===== src/rtl/gaussian_pkg.sv =====
// ---------------------------------------------------------------------------
// gaussian_pkg
// Shared definitions for the Gaussian window path: window geometry, the
// window-builder FSM state type and a tap-position helper.
// ---------------------------------------------------------------------------
package gaussian_pkg;

    localparam int WIN_SIZE   = 5;
    localparam int WIN_TAPS   = 25;
    localparam int CENTER_TAP = 12;

    typedef enum logic [1:0] {
        IDLE  = 2'd0,
        RUN   = 2'd1,
        FLUSH = 2'd2
    } state_t;

    // Flat tap number of (row, column) inside the window vector.
    function automatic int tap_index(input int r, input int c);
        return r * WIN_SIZE + c;
    endfunction

endpackage


===== src/rtl/win_col_shift.sv =====
// ---------------------------------------------------------------------------
// win_col_shift
// Five-deep column shift register for one window row. On each shift the
// newest pixel enters column 4 and column 0 (leftmost) drops out.
// Ports:
//   clk, rst    rising-edge clock, synchronous active-high reset
//   shift_en    advance the register by one column
//   din         newest pixel of this row
//   taps        column c at bits [c*DATA_WIDTH +: DATA_WIDTH], c=0 oldest
// ---------------------------------------------------------------------------
module win_col_shift
    import gaussian_pkg::*;
#(
    parameter int DATA_WIDTH = 8
) (
    input  logic                           clk,
    input  logic                           rst,
    input  logic                           shift_en,
    input  logic [DATA_WIDTH-1:0]          din,
    output logic [WIN_SIZE*DATA_WIDTH-1:0] taps
);

    logic [DATA_WIDTH-1:0] col_r [WIN_SIZE];

    // Column storage: shift left by one position on every enabled sample.
    always_ff @(posedge clk) begin
        if (rst) begin
            for (int c = 0; c < WIN_SIZE; c++) begin
                col_r[c] <= '0;
            end
        end else if (shift_en) begin
            for (int c = 0; c < WIN_SIZE - 1; c++) begin
                col_r[c] <= col_r[c+1];
            end
            col_r[WIN_SIZE-1] <= din;
        end else begin
            for (int c = 0; c < WIN_SIZE; c++) begin
                col_r[c] <= col_r[c];
            end
        end
    end

    // Flatten the columns into the tap vector.
    always_comb begin
        taps = '0;
        for (int c = 0; c < WIN_SIZE; c++) begin
            taps[c*DATA_WIDTH +: DATA_WIDTH] = col_r[c];
        end
    end

endmodule


===== src/rtl/gaussian_window_5x5.sv =====
// ---------------------------------------------------------------------------
// gaussian_window_5x5
// Consumer of the 5-row aligned line buffer. Discards the first PIPE_LAT
// samples of a frame (pipeline fill), then treats every enabled sample as
// an aligned column, builds a 5x5 window and emits interior windows only,
// with their centre coordinates. After the last input pixel it raises
// drain so the upstream pipeline keeps stepping until the final column
// has been sampled.
// Ports:
//   clk, rst          rising-edge clock, synchronous active-high reset
//   enable            shared pipeline strobe; all state holds while low
//   sof               start of frame (qualified by enable), input pixel 0
//   row_0..row_4      aligned taps, row_0 oldest line
//   drain             high while flushing the upstream pipeline
//   window            25 taps, tap (r,c) at [(r*5+c)*DATA_WIDTH +: DATA_WIDTH]
//   window_valid      one-cycle strobe per interior window
//   center_x/y        centre coordinate of the emitted window
//   frame_done        one-cycle pulse after the last aligned sample
//   frame_abort       one-cycle pulse when sof arrives mid-frame
// ---------------------------------------------------------------------------
module gaussian_window_5x5
    import gaussian_pkg::*;
#(
    parameter int DATA_WIDTH   = 8,
    parameter int LINE_WIDTH   = 1920,
    parameter int FRAME_HEIGHT = 1080,
    parameter int PIPE_LAT     = 5
) (
    input  logic                             clk,
    input  logic                             rst,
    input  logic                             enable,
    input  logic                             sof,
    input  logic [DATA_WIDTH-1:0]            row_0,
    input  logic [DATA_WIDTH-1:0]            row_1,
    input  logic [DATA_WIDTH-1:0]            row_2,
    input  logic [DATA_WIDTH-1:0]            row_3,
    input  logic [DATA_WIDTH-1:0]            row_4,
    output logic                             drain,
    output logic [WIN_TAPS*DATA_WIDTH-1:0]   window,
    output logic                             window_valid,
    output logic [$clog2(LINE_WIDTH)-1:0]    center_x,
    output logic [$clog2(FRAME_HEIGHT)-1:0]  center_y,
    output logic                             frame_done,
    output logic                             frame_abort
);

    localparam int CX_W     = $clog2(LINE_WIDTH);
    localparam int CY_W     = $clog2(FRAME_HEIGHT);
    localparam int IN_W     = $clog2(LINE_WIDTH * FRAME_HEIGHT + 1);
    localparam int FILL_W   = $clog2(PIPE_LAT + 1);
    localparam int ROW_BITS = WIN_SIZE * DATA_WIDTH;

    localparam logic [IN_W-1:0]   FRAME_PIXELS = IN_W'(LINE_WIDTH * FRAME_HEIGHT);
    localparam logic [FILL_W-1:0] FILL_DONE    = FILL_W'(PIPE_LAT);
    localparam logic [CX_W-1:0]   COL_LAST     = CX_W'(LINE_WIDTH - 1);
    localparam logic [CY_W-1:0]   LINE_LAST    = CY_W'(FRAME_HEIGHT - 1);
    localparam logic [CX_W-1:0]   COL_MIN      = CX_W'(WIN_SIZE - 1);
    localparam logic [CY_W-1:0]   LINE_MIN     = CY_W'(WIN_SIZE - 1);

    state_t                state_r;
    logic [IN_W-1:0]       in_cnt_r;
    logic [FILL_W-1:0]     fill_cnt_r;
    logic [CX_W-1:0]       col_r;
    logic [CY_W-1:0]       line_r;

    logic [DATA_WIDTH-1:0] rows_s     [WIN_SIZE];
    logic [ROW_BITS-1:0]   col_taps_s [WIN_SIZE];
    logic                  aligned_s;
    logic                  interior_s;
    logic                  last_col_s;
    logic [IN_W-1:0]       in_cnt_next_s;
    logic [WIN_TAPS*DATA_WIDTH-1:0] window_next_s;

    assign rows_s[0] = row_0;
    assign rows_s[1] = row_1;
    assign rows_s[2] = row_2;
    assign rows_s[3] = row_3;
    assign rows_s[4] = row_4;

    for (genvar r = 0; r < WIN_SIZE; r++) begin : g_row
        win_col_shift #(
            .DATA_WIDTH (DATA_WIDTH)
        ) u_col_shift (
            .clk      (clk),
            .rst      (rst),
            .shift_en (aligned_s),
            .din      (rows_s[r]),
            .taps     (col_taps_s[r])
        );
    end

    // Sample classification: a sof sample is pixel 0 of a new frame and is
    // never aligned, even when the previous frame had finished filling.
    always_comb begin
        aligned_s = 1'b0;
        if (enable && !sof && (state_r != IDLE) && (fill_cnt_r == FILL_DONE)) begin
            aligned_s = 1'b1;
        end else begin
            aligned_s = 1'b0;
        end
        interior_s    = (col_r >= COL_MIN) && (line_r >= LINE_MIN);
        last_col_s    = (col_r == COL_LAST) && (line_r == LINE_LAST);
        in_cnt_next_s = in_cnt_r + IN_W'(1);
    end

    // Window as it will look after this sample shifts in: the stored columns
    // are one sample behind, so append the live row taps on the right.
    always_comb begin
        window_next_s = '0;
        for (int r = 0; r < WIN_SIZE; r++) begin
            window_next_s[tap_index(r, 0)*DATA_WIDTH +: ROW_BITS] =
                {rows_s[r], col_taps_s[r][ROW_BITS-1:DATA_WIDTH]};
        end
    end

    // Frame FSM, position counters and all registered outputs.
    always_ff @(posedge clk) begin
        if (rst) begin
            state_r      <= IDLE;
            in_cnt_r     <= '0;
            fill_cnt_r   <= '0;
            col_r        <= '0;
            line_r       <= '0;
            drain        <= 1'b0;
            window       <= '0;
            window_valid <= 1'b0;
            center_x     <= '0;
            center_y     <= '0;
            frame_done   <= 1'b0;
            frame_abort  <= 1'b0;
        end else begin
            window_valid <= 1'b0;
            frame_done   <= 1'b0;
            frame_abort  <= 1'b0;
            if (enable) begin
                case (state_r)
                    IDLE: begin
                        if (sof) begin
                            state_r    <= RUN;
                            in_cnt_r   <= IN_W'(1);
                            fill_cnt_r <= FILL_W'(1);
                            col_r      <= '0;
                            line_r     <= '0;
                        end
                    end
                    RUN, FLUSH: begin
                        if (sof) begin
                            // Restart on this pixel; column contents are left
                            // alone since the first columns are never interior.
                            frame_abort <= 1'b1;
                            state_r     <= RUN;
                            drain       <= 1'b0;
                            in_cnt_r    <= IN_W'(1);
                            fill_cnt_r  <= FILL_W'(1);
                            col_r       <= '0;
                            line_r      <= '0;
                        end else begin
                            if (state_r == RUN) begin
                                in_cnt_r <= in_cnt_next_s;
                                if (in_cnt_next_s == FRAME_PIXELS) begin
                                    state_r <= FLUSH;
                                    drain   <= 1'b1;
                                end
                            end
                            if (!aligned_s) begin
                                fill_cnt_r <= fill_cnt_r + FILL_W'(1);
                            end else begin
                                if (interior_s) begin
                                    window_valid <= 1'b1;
                                    window       <= window_next_s;
                                    center_x     <= col_r - CX_W'(2);
                                    center_y     <= line_r - CY_W'(2);
                                end
                                if (col_r == COL_LAST) begin
                                    col_r  <= '0;
                                    line_r <= (line_r == LINE_LAST) ? '0 : line_r + CY_W'(1);
                                end else begin
                                    col_r <= col_r + CX_W'(1);
                                end
                                if ((state_r == FLUSH) && last_col_s) begin
                                    state_r    <= IDLE;
                                    drain      <= 1'b0;
                                    frame_done <= 1'b1;
                                end
                            end
                        end
                    end
                    default: begin
                        state_r <= IDLE;
                        drain   <= 1'b0;
                    end
                endcase
            end
        end
    end

endmodule


===== config.mk =====
export PLATFORM = asap7
export DESIGN_NAME = gaussian_window_5x5
export DESIGN_NICKNAME = d
export VERILOG_FILES = /design/src/rtl/gaussian_pkg.sv /design/src/rtl/win_col_shift.sv /design/src/rtl/gaussian_window_5x5.sv
export SDC_FILE = /design/constraint.sdc
export NUM_CORES = 1
export LEC_CHECK = 0
export ABC_CLOCK_PERIOD_IN_PS = 575
export BUFFER_PORTS_ARGS = -buffer_cell BUFx2_ASAP7_75t_R
export CAP_MARGIN = 10
export CORE_UTILIZATION = 35
export CORNER = TC
export DETAILED_ROUTE_END_ITERATION = 6
export GPL_TIMING_DRIVEN = 1
export PLACE_DENSITY = 0.54
export SYNTH_ARGS = -nofsm -noshare
export SYNTH_HDL_FRONTEND = slang
export SYNTH_SLANG_ARGS = --single-unit

===== constraint.sdc =====
# times in ps, capacitances in fF
create_clock -name clk -period 575 [get_ports clk]
set_clock_uncertainty 10 [all_clocks]
set_input_delay 172.5 -clock clk [delete_from_list [all_inputs] [get_ports clk]]
set_output_delay 172.5 -clock clk [all_outputs]
set_load 0.5 [all_outputs]

==> out/results.txt, run 1 <==
status - finished, final reports clean
worst-path cell chain - AND4x1 -> AND5x1 -> AOI21x1 -> NAND2x1 -> BUFx10 -> OA211x2
Yosys cell types - 31
critical path type - reg2reg
GP Congestion - 0.547
Seq/Total Area, Yosys - 48.4%
Yosys top cell area share - 48.4%
HPWL after detailed placement - 3.96 mm
diode count - 0
Final Cycle Share - 79.1%
ranking of synthesized cells by area - DFFHQNx1 48%, OA211x2 17%, AO21x1 6.5%
core area - 736 um^2
combinational power share - 2.1%
PwrDens - 5540 nW/um^2
Worst Tran Pin Value - 285 ps
top cells by count, synth - 434 x DFFHQNx1, 390 x OA211x2, 372 x INVx1
DRC viols - 0
Hold Path Stages - 1
die width - 29.3 um
switch share - 21.0%
Nets - 2,203
Synth Instances - 2,004
net switching power - 0.337 mW
Tot Pwr - 1.61 mW
maximum buffer depth of the clock tree - 3
via count - 18,000
CP arrival - 521 ps
Layout Area Growth over Synthesis - 10.8%
PortBufs - 269
clock root buffer - BUFx8
Max-Cap Viols - 0
vias in the first global route - 16,300
GRT Resource Usage Total - 8.08%
grt ovf - 0
global-route wire length before repair - 9.09 mm
VDD IR max - 0.00357 V
H-tree depth - 1
Mean Syn Cell Area - 0.131 um^2
pin count of the biggest net entering global routing - 151
Worst path max stage delay - 79 ps
Clock Sinks - 434
Post-Syn Nets - 2,048
worst path required time - 642 ps
Hold Slack - 56.8 ps
Site Rows - 100
post-CTS sizing - 0
Setup WS pre-CTS - 93.0 ps
synthesized flop and latch total - 434
First-pass DRT Iterations - 4
setup repair after global routing missed its margin - false
DR iter-0 viols - 506
Die Y - 29.3 um
CTS Hold Buffers Added - 0
Slew Viols, Final - 0
cell internal pwr - 1.27 mW
Seq pwr share - 55.8%
setup violators final - 0
Routed WL per cell - 2.49 um
asr flop ratio synth - 0%
worst skew pair latency - 98 ps
IO Count - 270
CTS clk-pin slew, worst paths - 16 ps
layout cell share with drive strength beyond 1 - 38.6%
setup ws final - 120 ps
Max transition margin - 11.1%
Worst setup SP type - register
drt total wl - 6.04 mm
area leader, netlist - DFFHQNx1
Post-synth top flop - DFFHQNx1
starting density of the core - 35.5%
Post-CTS Setup Bufs - 0
most common cell in the netlist - DFFHQNx1
fin util - 39.4%
Hold WC Path Type - reg2reg
die area - 861 um^2
Leak - 307 nW
total CTS buffers - 25
Clk pwr share - 42.1%
CP max stage cell - DFFHQNx1
reg2reg path depth - 6
post-layout minimum cycle time - 455 ps
synth warn - 1
cell area after synthesis - 262 um^2
CTS tree - done
FMAX - 2200 MHz
Vias/cell - 7.42
Antenna Nets Post-Route - 0
element type at the critical path end - register
final hold vios - 0
CP Max Fanout - 104
TNS Setup - 0 ps
## layer usage
| layer | wire length (um) | GRT usage, % |
|---|---|---|
| M7 | 0 | 0 |
| M6 | 0 | 0 |
| M5 | 196 | 1.52 |
| M4 | 473 | 2.28 |
| M3 | 2770 | 15.6 |
| M2 | 2600 | 20.0 |
## logic make-up (layout without fill, tap and decap cells)
kind of cell / Yosys count / in the layout / share of synthesized area [%]
compound gates: 648 / 648 / 26.9
flops: 434 / 434 / 48.4
buf+inv: 540 / 711 / 11.1
simple gates: 363 / 363 / 12.4
xor+xnor: 19 / 19 / 1.16
## power groups by stage
stage	combinational, mW	clock, mW	sequential (mW)
6_report	0.0337	0.676	0.897
3_5_place_dp	0.0340	0	0.928
2_1_floorplan	0.0267	0	0.927
4_1_cts	0.0341	0.686	0.898
5_1_grt	0.0359	0.711	0.894
3_3_place_gp	0.0339	0	0.928
## sequential cells by signal (all words and copies together), names as in the netlist
signal,cells
in_cnt_r,21
line_r,11
g_row.u_col_shift.col_r,160
col_r,11
frame_abort,1
drain,1
center_y,11
center_x,11
window_valid,1
state_r,2
fill_cnt_r,3
frame_done,1
window,200
## area by class of cell
cell class	count	area, um^2
fill	3603	446
timing repair buffer	296	23.4
sequential	434	127
clock inverter	3	0.262
clock buffer	40	10.0
tap	251	7.32
multi-input combinational	1030	106
inverter	372	16.3
## final timing paths
path	from	endpoint	slack [ps]
worst max-delay path	col_r[5]	window[115]	120
worst min-delay path	fill_cnt_r[0]	fill_cnt_r[0]	57
worst max register to register	col_r[5]	window[115]	120
worst min register to register	fill_cnt_r[0]	fill_cnt_r[0]	57
## cell usage in the layout (no fill, tap or decap)
| cell type | instances |
|---|---|
| BUFx16f | 22 |
| BUFx6f | 12 |
| XNOR2x2 | 14 |
| AND2x2 | 21 |
| OA31x2 | 1 |
| BUFx10 | 9 |
| AOI21x1 | 19 |
| OA211x2 | 390 |
| OR4x1 | 10 |
| INVx4 | 1 |
| BUFx2 | 273 |
| NAND2x1 | 178 |
| XOR2x2 | 5 |
| INVx3 | 2 |
| BUFx24 | 2 |
| OR2x2 | 54 |
| AND5x1 | 6 |
| OAI21x1 | 19 |
| AND4x1 | 7 |
| AOI22x1 | 1 |
| DFFHQNx1 | 434 |
| BUFx3 | 11 |
| BUFx8 | 3 |
| BUFx4f | 4 |
| OR5x1 | 6 |
| NOR2x1 | 17 |
| OAI22x1 | 3 |
| AO32x1 | 1 |
| NOR3x1 | 2 |
| OA21x2 | 12 |
| INVx1 | 371 |
| OR3x1 | 38 |
| NOR2x2 | 1 |
| AOI211x1 | 6 |
| INVx6 | 1 |
| AND3x1 | 23 |
| OA221x2 | 1 |
| AO21x1 | 195 |
## metrics by stage
| stage | cell area [um^2] | instances |
|---|---|---|
| final | 290 | 2426 |
| after floorplan | 262 | 2004 |
| after CTS | 290 | 2426 |
| after detailed placement | 280 | 2383 |
| after global routing | 290 | 2426 |
| after global placement | 280 | 2383 |
## worst max-delay path: cells and delay by family (launching register included)
family,cells,cell delay [ps]
DFF,1,79
buffers and inverters,1,36
and+or+nand+nor,3,131
AOI/OAI and AO/OA,2,88
Power figures use the tool's default switching activity.
==> run 2: changes to the inputs <==
--- a/config.mk
+++ b/config.mk
@@ -5,14 +5,15 @@
 export SDC_FILE = /design/constraint.sdc
 export NUM_CORES = 1
 export LEC_CHECK = 0
-export ABC_CLOCK_PERIOD_IN_PS = 575
+export ABC_AREA = 1
+export ABC_CLOCK_PERIOD_IN_PS = 390
 export BUFFER_PORTS_ARGS = -buffer_cell BUFx2_ASAP7_75t_R
 export CAP_MARGIN = 10
 export CORE_UTILIZATION = 35
 export CORNER = TC
 export DETAILED_ROUTE_END_ITERATION = 6
 export GPL_TIMING_DRIVEN = 1
-export PLACE_DENSITY = 0.54
+export PLACE_DENSITY = 0.56
 export SYNTH_ARGS = -nofsm -noshare
 export SYNTH_HDL_FRONTEND = slang
 export SYNTH_SLANG_ARGS = --single-unit
==> constraint.sdc (replaced) <==
# times in ps, capacitances in fF
create_clock -name clk -period 390 [get_ports clk]
set_clock_uncertainty 10 [all_clocks]
set_input_delay 117 -clock clk [delete_from_list [all_inputs] [get_ports clk]]
set_output_delay 117 -clock clk [all_outputs]
set_load 0.5 [all_outputs]
==> out/results.txt, run 2 <==
Hold Slack - 32.8 ps (was 56.8 ps)
WP buf/inv - 3 (was 1)
core area - 735 um^2 (was 736 um^2)
drt total wl - 5.19 mm (was 6.04 mm)
final hold vios - 0 (unchanged)
pin count of the biggest net entering global routing - 64 (was 151)
setup violators final - 0 (unchanged)
DR iter-0 viols - 228 (was 506)
DRC viols - 0 (unchanged)
post-layout minimum cycle time - 374 ps (was 455 ps)
die area - 857 um^2 (was 861 um^2)
element type at the critical path end - register (unchanged)
CTS clk-pin slew, worst paths - 17 ps (was 16 ps)
setup repair after global routing missed its margin - false (unchanged)
largest family of logic cells by synthesized area - compound AO/OA/AOI/OAI gates (unchanged)
area leader, netlist - DFFHQNx1 (unchanged)
number of fill cells - 3,545 (was 3,603)
FMAX - 2680 MHz (was 2200 MHz)
global-route wire length before repair - 8.20 mm (was 9.09 mm)
GRT Resource Usage Total - 7.20% (was 8.08%)
Synth Instances - 1,929 (was 2,004)
most common cell in the netlist - INVx1 (was DFFHQNx1)
Worst setup SP type - register (unchanged)
ranking of synthesized cells by area - DFFHQNx1 49%, AOI21x1 10%, OAI21x1 9.9% (was DFFHQNx1 48%, OA211x2 17%, AO21x1 6.5%)
CP Max Fanout - 36 (was 104)
worst skew pair latency - 99 ps (was 98 ps)
IO Count - 270 (unchanged)
diode count - 0 (unchanged)
Die Y - 29.3 um (about the same)
adder-cell share of the synthesized area - 0% (unchanged)
First-pass DRT Iterations - 4 (unchanged)
Mean Syn Cell Area - 0.135 um^2 (was 0.131 um^2)
Vias/cell - 6.59 (was 7.42)
cell area after synthesis - 260 um^2 (was 262 um^2)
Leak - 274 nW (was 307 nW)
commonest non-fill, non-tap cell in the layout - INVx1 (was DFFHQNx1)
Post-CTS Setup Bufs - 0 (unchanged)
TNS Setup - 0 ps (unchanged)
VDD IR max - 0.00528 V (was 0.00357 V)
die width - 29.3 um (about the same)
Max-Cap Viols - 0 (unchanged)
Crit path max-delay family - simple AND/OR/NAND/NOR gates (unchanged)
Regs by FF count - window (200), g_row.u_col_shift.col_r (160), in_cnt_r (21) (unchanged)
CP max stage cell - DFFHQNx1 (unchanged)
GP Congestion - 0.547 (unchanged)
asr flop ratio synth - 0% (unchanged)
worst-path cell chain - INVx2 -> OR4x1 -> OR5x1 -> AND2x2 -> NAND2x2 -> BUFx6f -> BUFx10 -> OAI21x1 -> AOI21x1 (was AND4x1 -> AND5x1 -> AOI21x1 -> NAND2x1 -> BUFx10 -> OA211x2)
CTS tree - done (unchanged)
maximum buffer depth of the clock tree - 3 (unchanged)
layout cell share with drive strength beyond 1 - 20.9% (was 38.6%)
most frequent cells in the layout - 457 x INVx1, 434 x DFFHQNx1, 273 x BUFx2 (was 434 x DFFHQNx1, 390 x OA211x2, 371 x INVx1)
grt ovf - 0 (unchanged)
Worst Tran Pin Value - 160 ps (was 285 ps)
CTS Hold Buffers Added - 0 (unchanged)
top cells by count, synth - 458 x INVx1, 434 x DFFHQNx1, 226 x AOI21x1 (was 434 x DFFHQNx1, 390 x OA211x2, 372 x INVx1)
Antenna Nets Post-Route - 0 (unchanged)
Nets - 2,220 (was 2,203)
status - finished, final reports clean (unchanged)
Post-synth top flop - DFFHQNx1 (unchanged)
Routed WL per cell - 2.12 um (was 2.49 um)
Worst path max stage delay - 67 ps (was 79 ps)
PwrDens - 8080 nW/um^2 (was 5540 nW/um^2)
Layout Area Growth over Synthesis - 13.8% (was 10.8%)
total CTS buffers - 25 (unchanged)
worst path required time - 455 ps (was 642 ps)
Compound-Gate Fraction of Synth Area - 31.0% (was 26.9%)
reg-to-reg slack, setup - 16 ps (was 120 ps)
critical path type - reg2reg (unchanged)
Slew Viols, Final - 0 (unchanged)
Yosys cell types - 35 (was 31)
Biggest register - window (unchanged)
CP arrival - 439 ps (was 521 ps)
vias in the first global route - 15,100 (was 16,300)
clock root buffer - BUFx8 (unchanged)
PortBufs - 269 (unchanged)
Yosys top cell area share - 48.6% (was 48.4%)
Clock Sinks - 434 (unchanged)
H-tree depth - 1 (unchanged)
starting density of the core - 35.4% (was 35.5%)
Seq/Total Area, Yosys - 48.6% (was 48.4%)
synthesized-area fraction occupied by and/or/nand/nor cells - 8.17% (was 12.4%)
Largest register FFs - 200 (unchanged)
xor/xnor share of the synthesized area - 0.555% (was 1.16%)
Site Rows - 100 (unchanged)
Hold WC Path Type - in2reg (was reg2reg)
via count - 16,100 (was 18,000)
post-CTS sizing - 0 (unchanged)
Max transition margin - 49.9% (was 11.1%)
HPWL after detailed placement - 3.90 mm (was 3.96 mm)
Final Cycle Share - 95.8% (was 79.1%)
Post-Syn Nets - 1,973 (was 2,048)
synthesized flop and latch total - 434 (unchanged)
synth warn - 1 (unchanged)
run 2: final cells by class:
cell class	count	area (um^2)	area share [%]
clock inverter	9	1.57	0.532
tap	251	7.32	2.47
sequential	434	127	42.7
inverter	460	20.2	6.82
multi-input combinational	918	103	34.9
clock buffer	36	9.04	3.05
timing repair buffer	337	28.2	9.51
run 2: final timing paths:
check / from / end / cells past startpoint
worst max-delay path: col_r[8] / window[50] / 9
worst min-delay path: row_2[5] / window[117] / 3
worst max register to register: col_r[8] / window[50] / 9
worst min register to register: window[120] / window[120] / 1
run 2: worst register-to-register path, stage delays in order (launching register included):
cell	delay (ps)
DFFHQNx1	67
INVx2	21
OR4x1	41
OR5x1	47
AND2x2	29
NAND2x2	16
BUFx6f	26
BUFx10	49
OAI21x1	31
AOI21x1	14
run 2: logic make-up after synthesis:
family	count (synthesis)
buffers and inverters	577
AND/OR/NAND/NOR	230
XOR/XNOR	9
AO/OA/AOI/OAI	679
flip-flops	434
run 2: per-layer routing:
metal	track usage [%]	routed length (um)	share of wire (%)	up-vias
M7	0	0	0	-
M6	0	0	0	0
M5	1.57	176	3.4	0
M4	1.64	324	6.2	185
M3	13.6	2350	45	590
M2	18.4	2350	45	8678
M1	-	-	-	6665
run 2: per-stage QoR:
| step | instances | util (%) | cell area (um^2) | total power [mW] | setup slack, ps |
|---|---|---|---|---|---|
| after floorplan | 1929 | - | 260 | 1.44 | 17.8 |
| after global placement | 2400 | 38.9 | 286 | 1.46 | 5.14 |
| after detailed placement | 2400 | 38.9 | 286 | 1.47 | 3.22 |
| after CTS | 2445 | 40.3 | 296 | 2.41 | 17.4 |
| after global routing | 2445 | 40.3 | 296 | 2.45 | 1.36 |
| final | 2445 | 40.3 | 296 | 2.39 | 16.2 |
run 2: report_power, final:
part / switching [mW] / leakage, nW / internal (mW)
combinational: 0.0636 / 164 / 0.0329
clock: 0.481 / 15.1 / 0.495
sequential: 0.000943 / 94.9 / 1.32
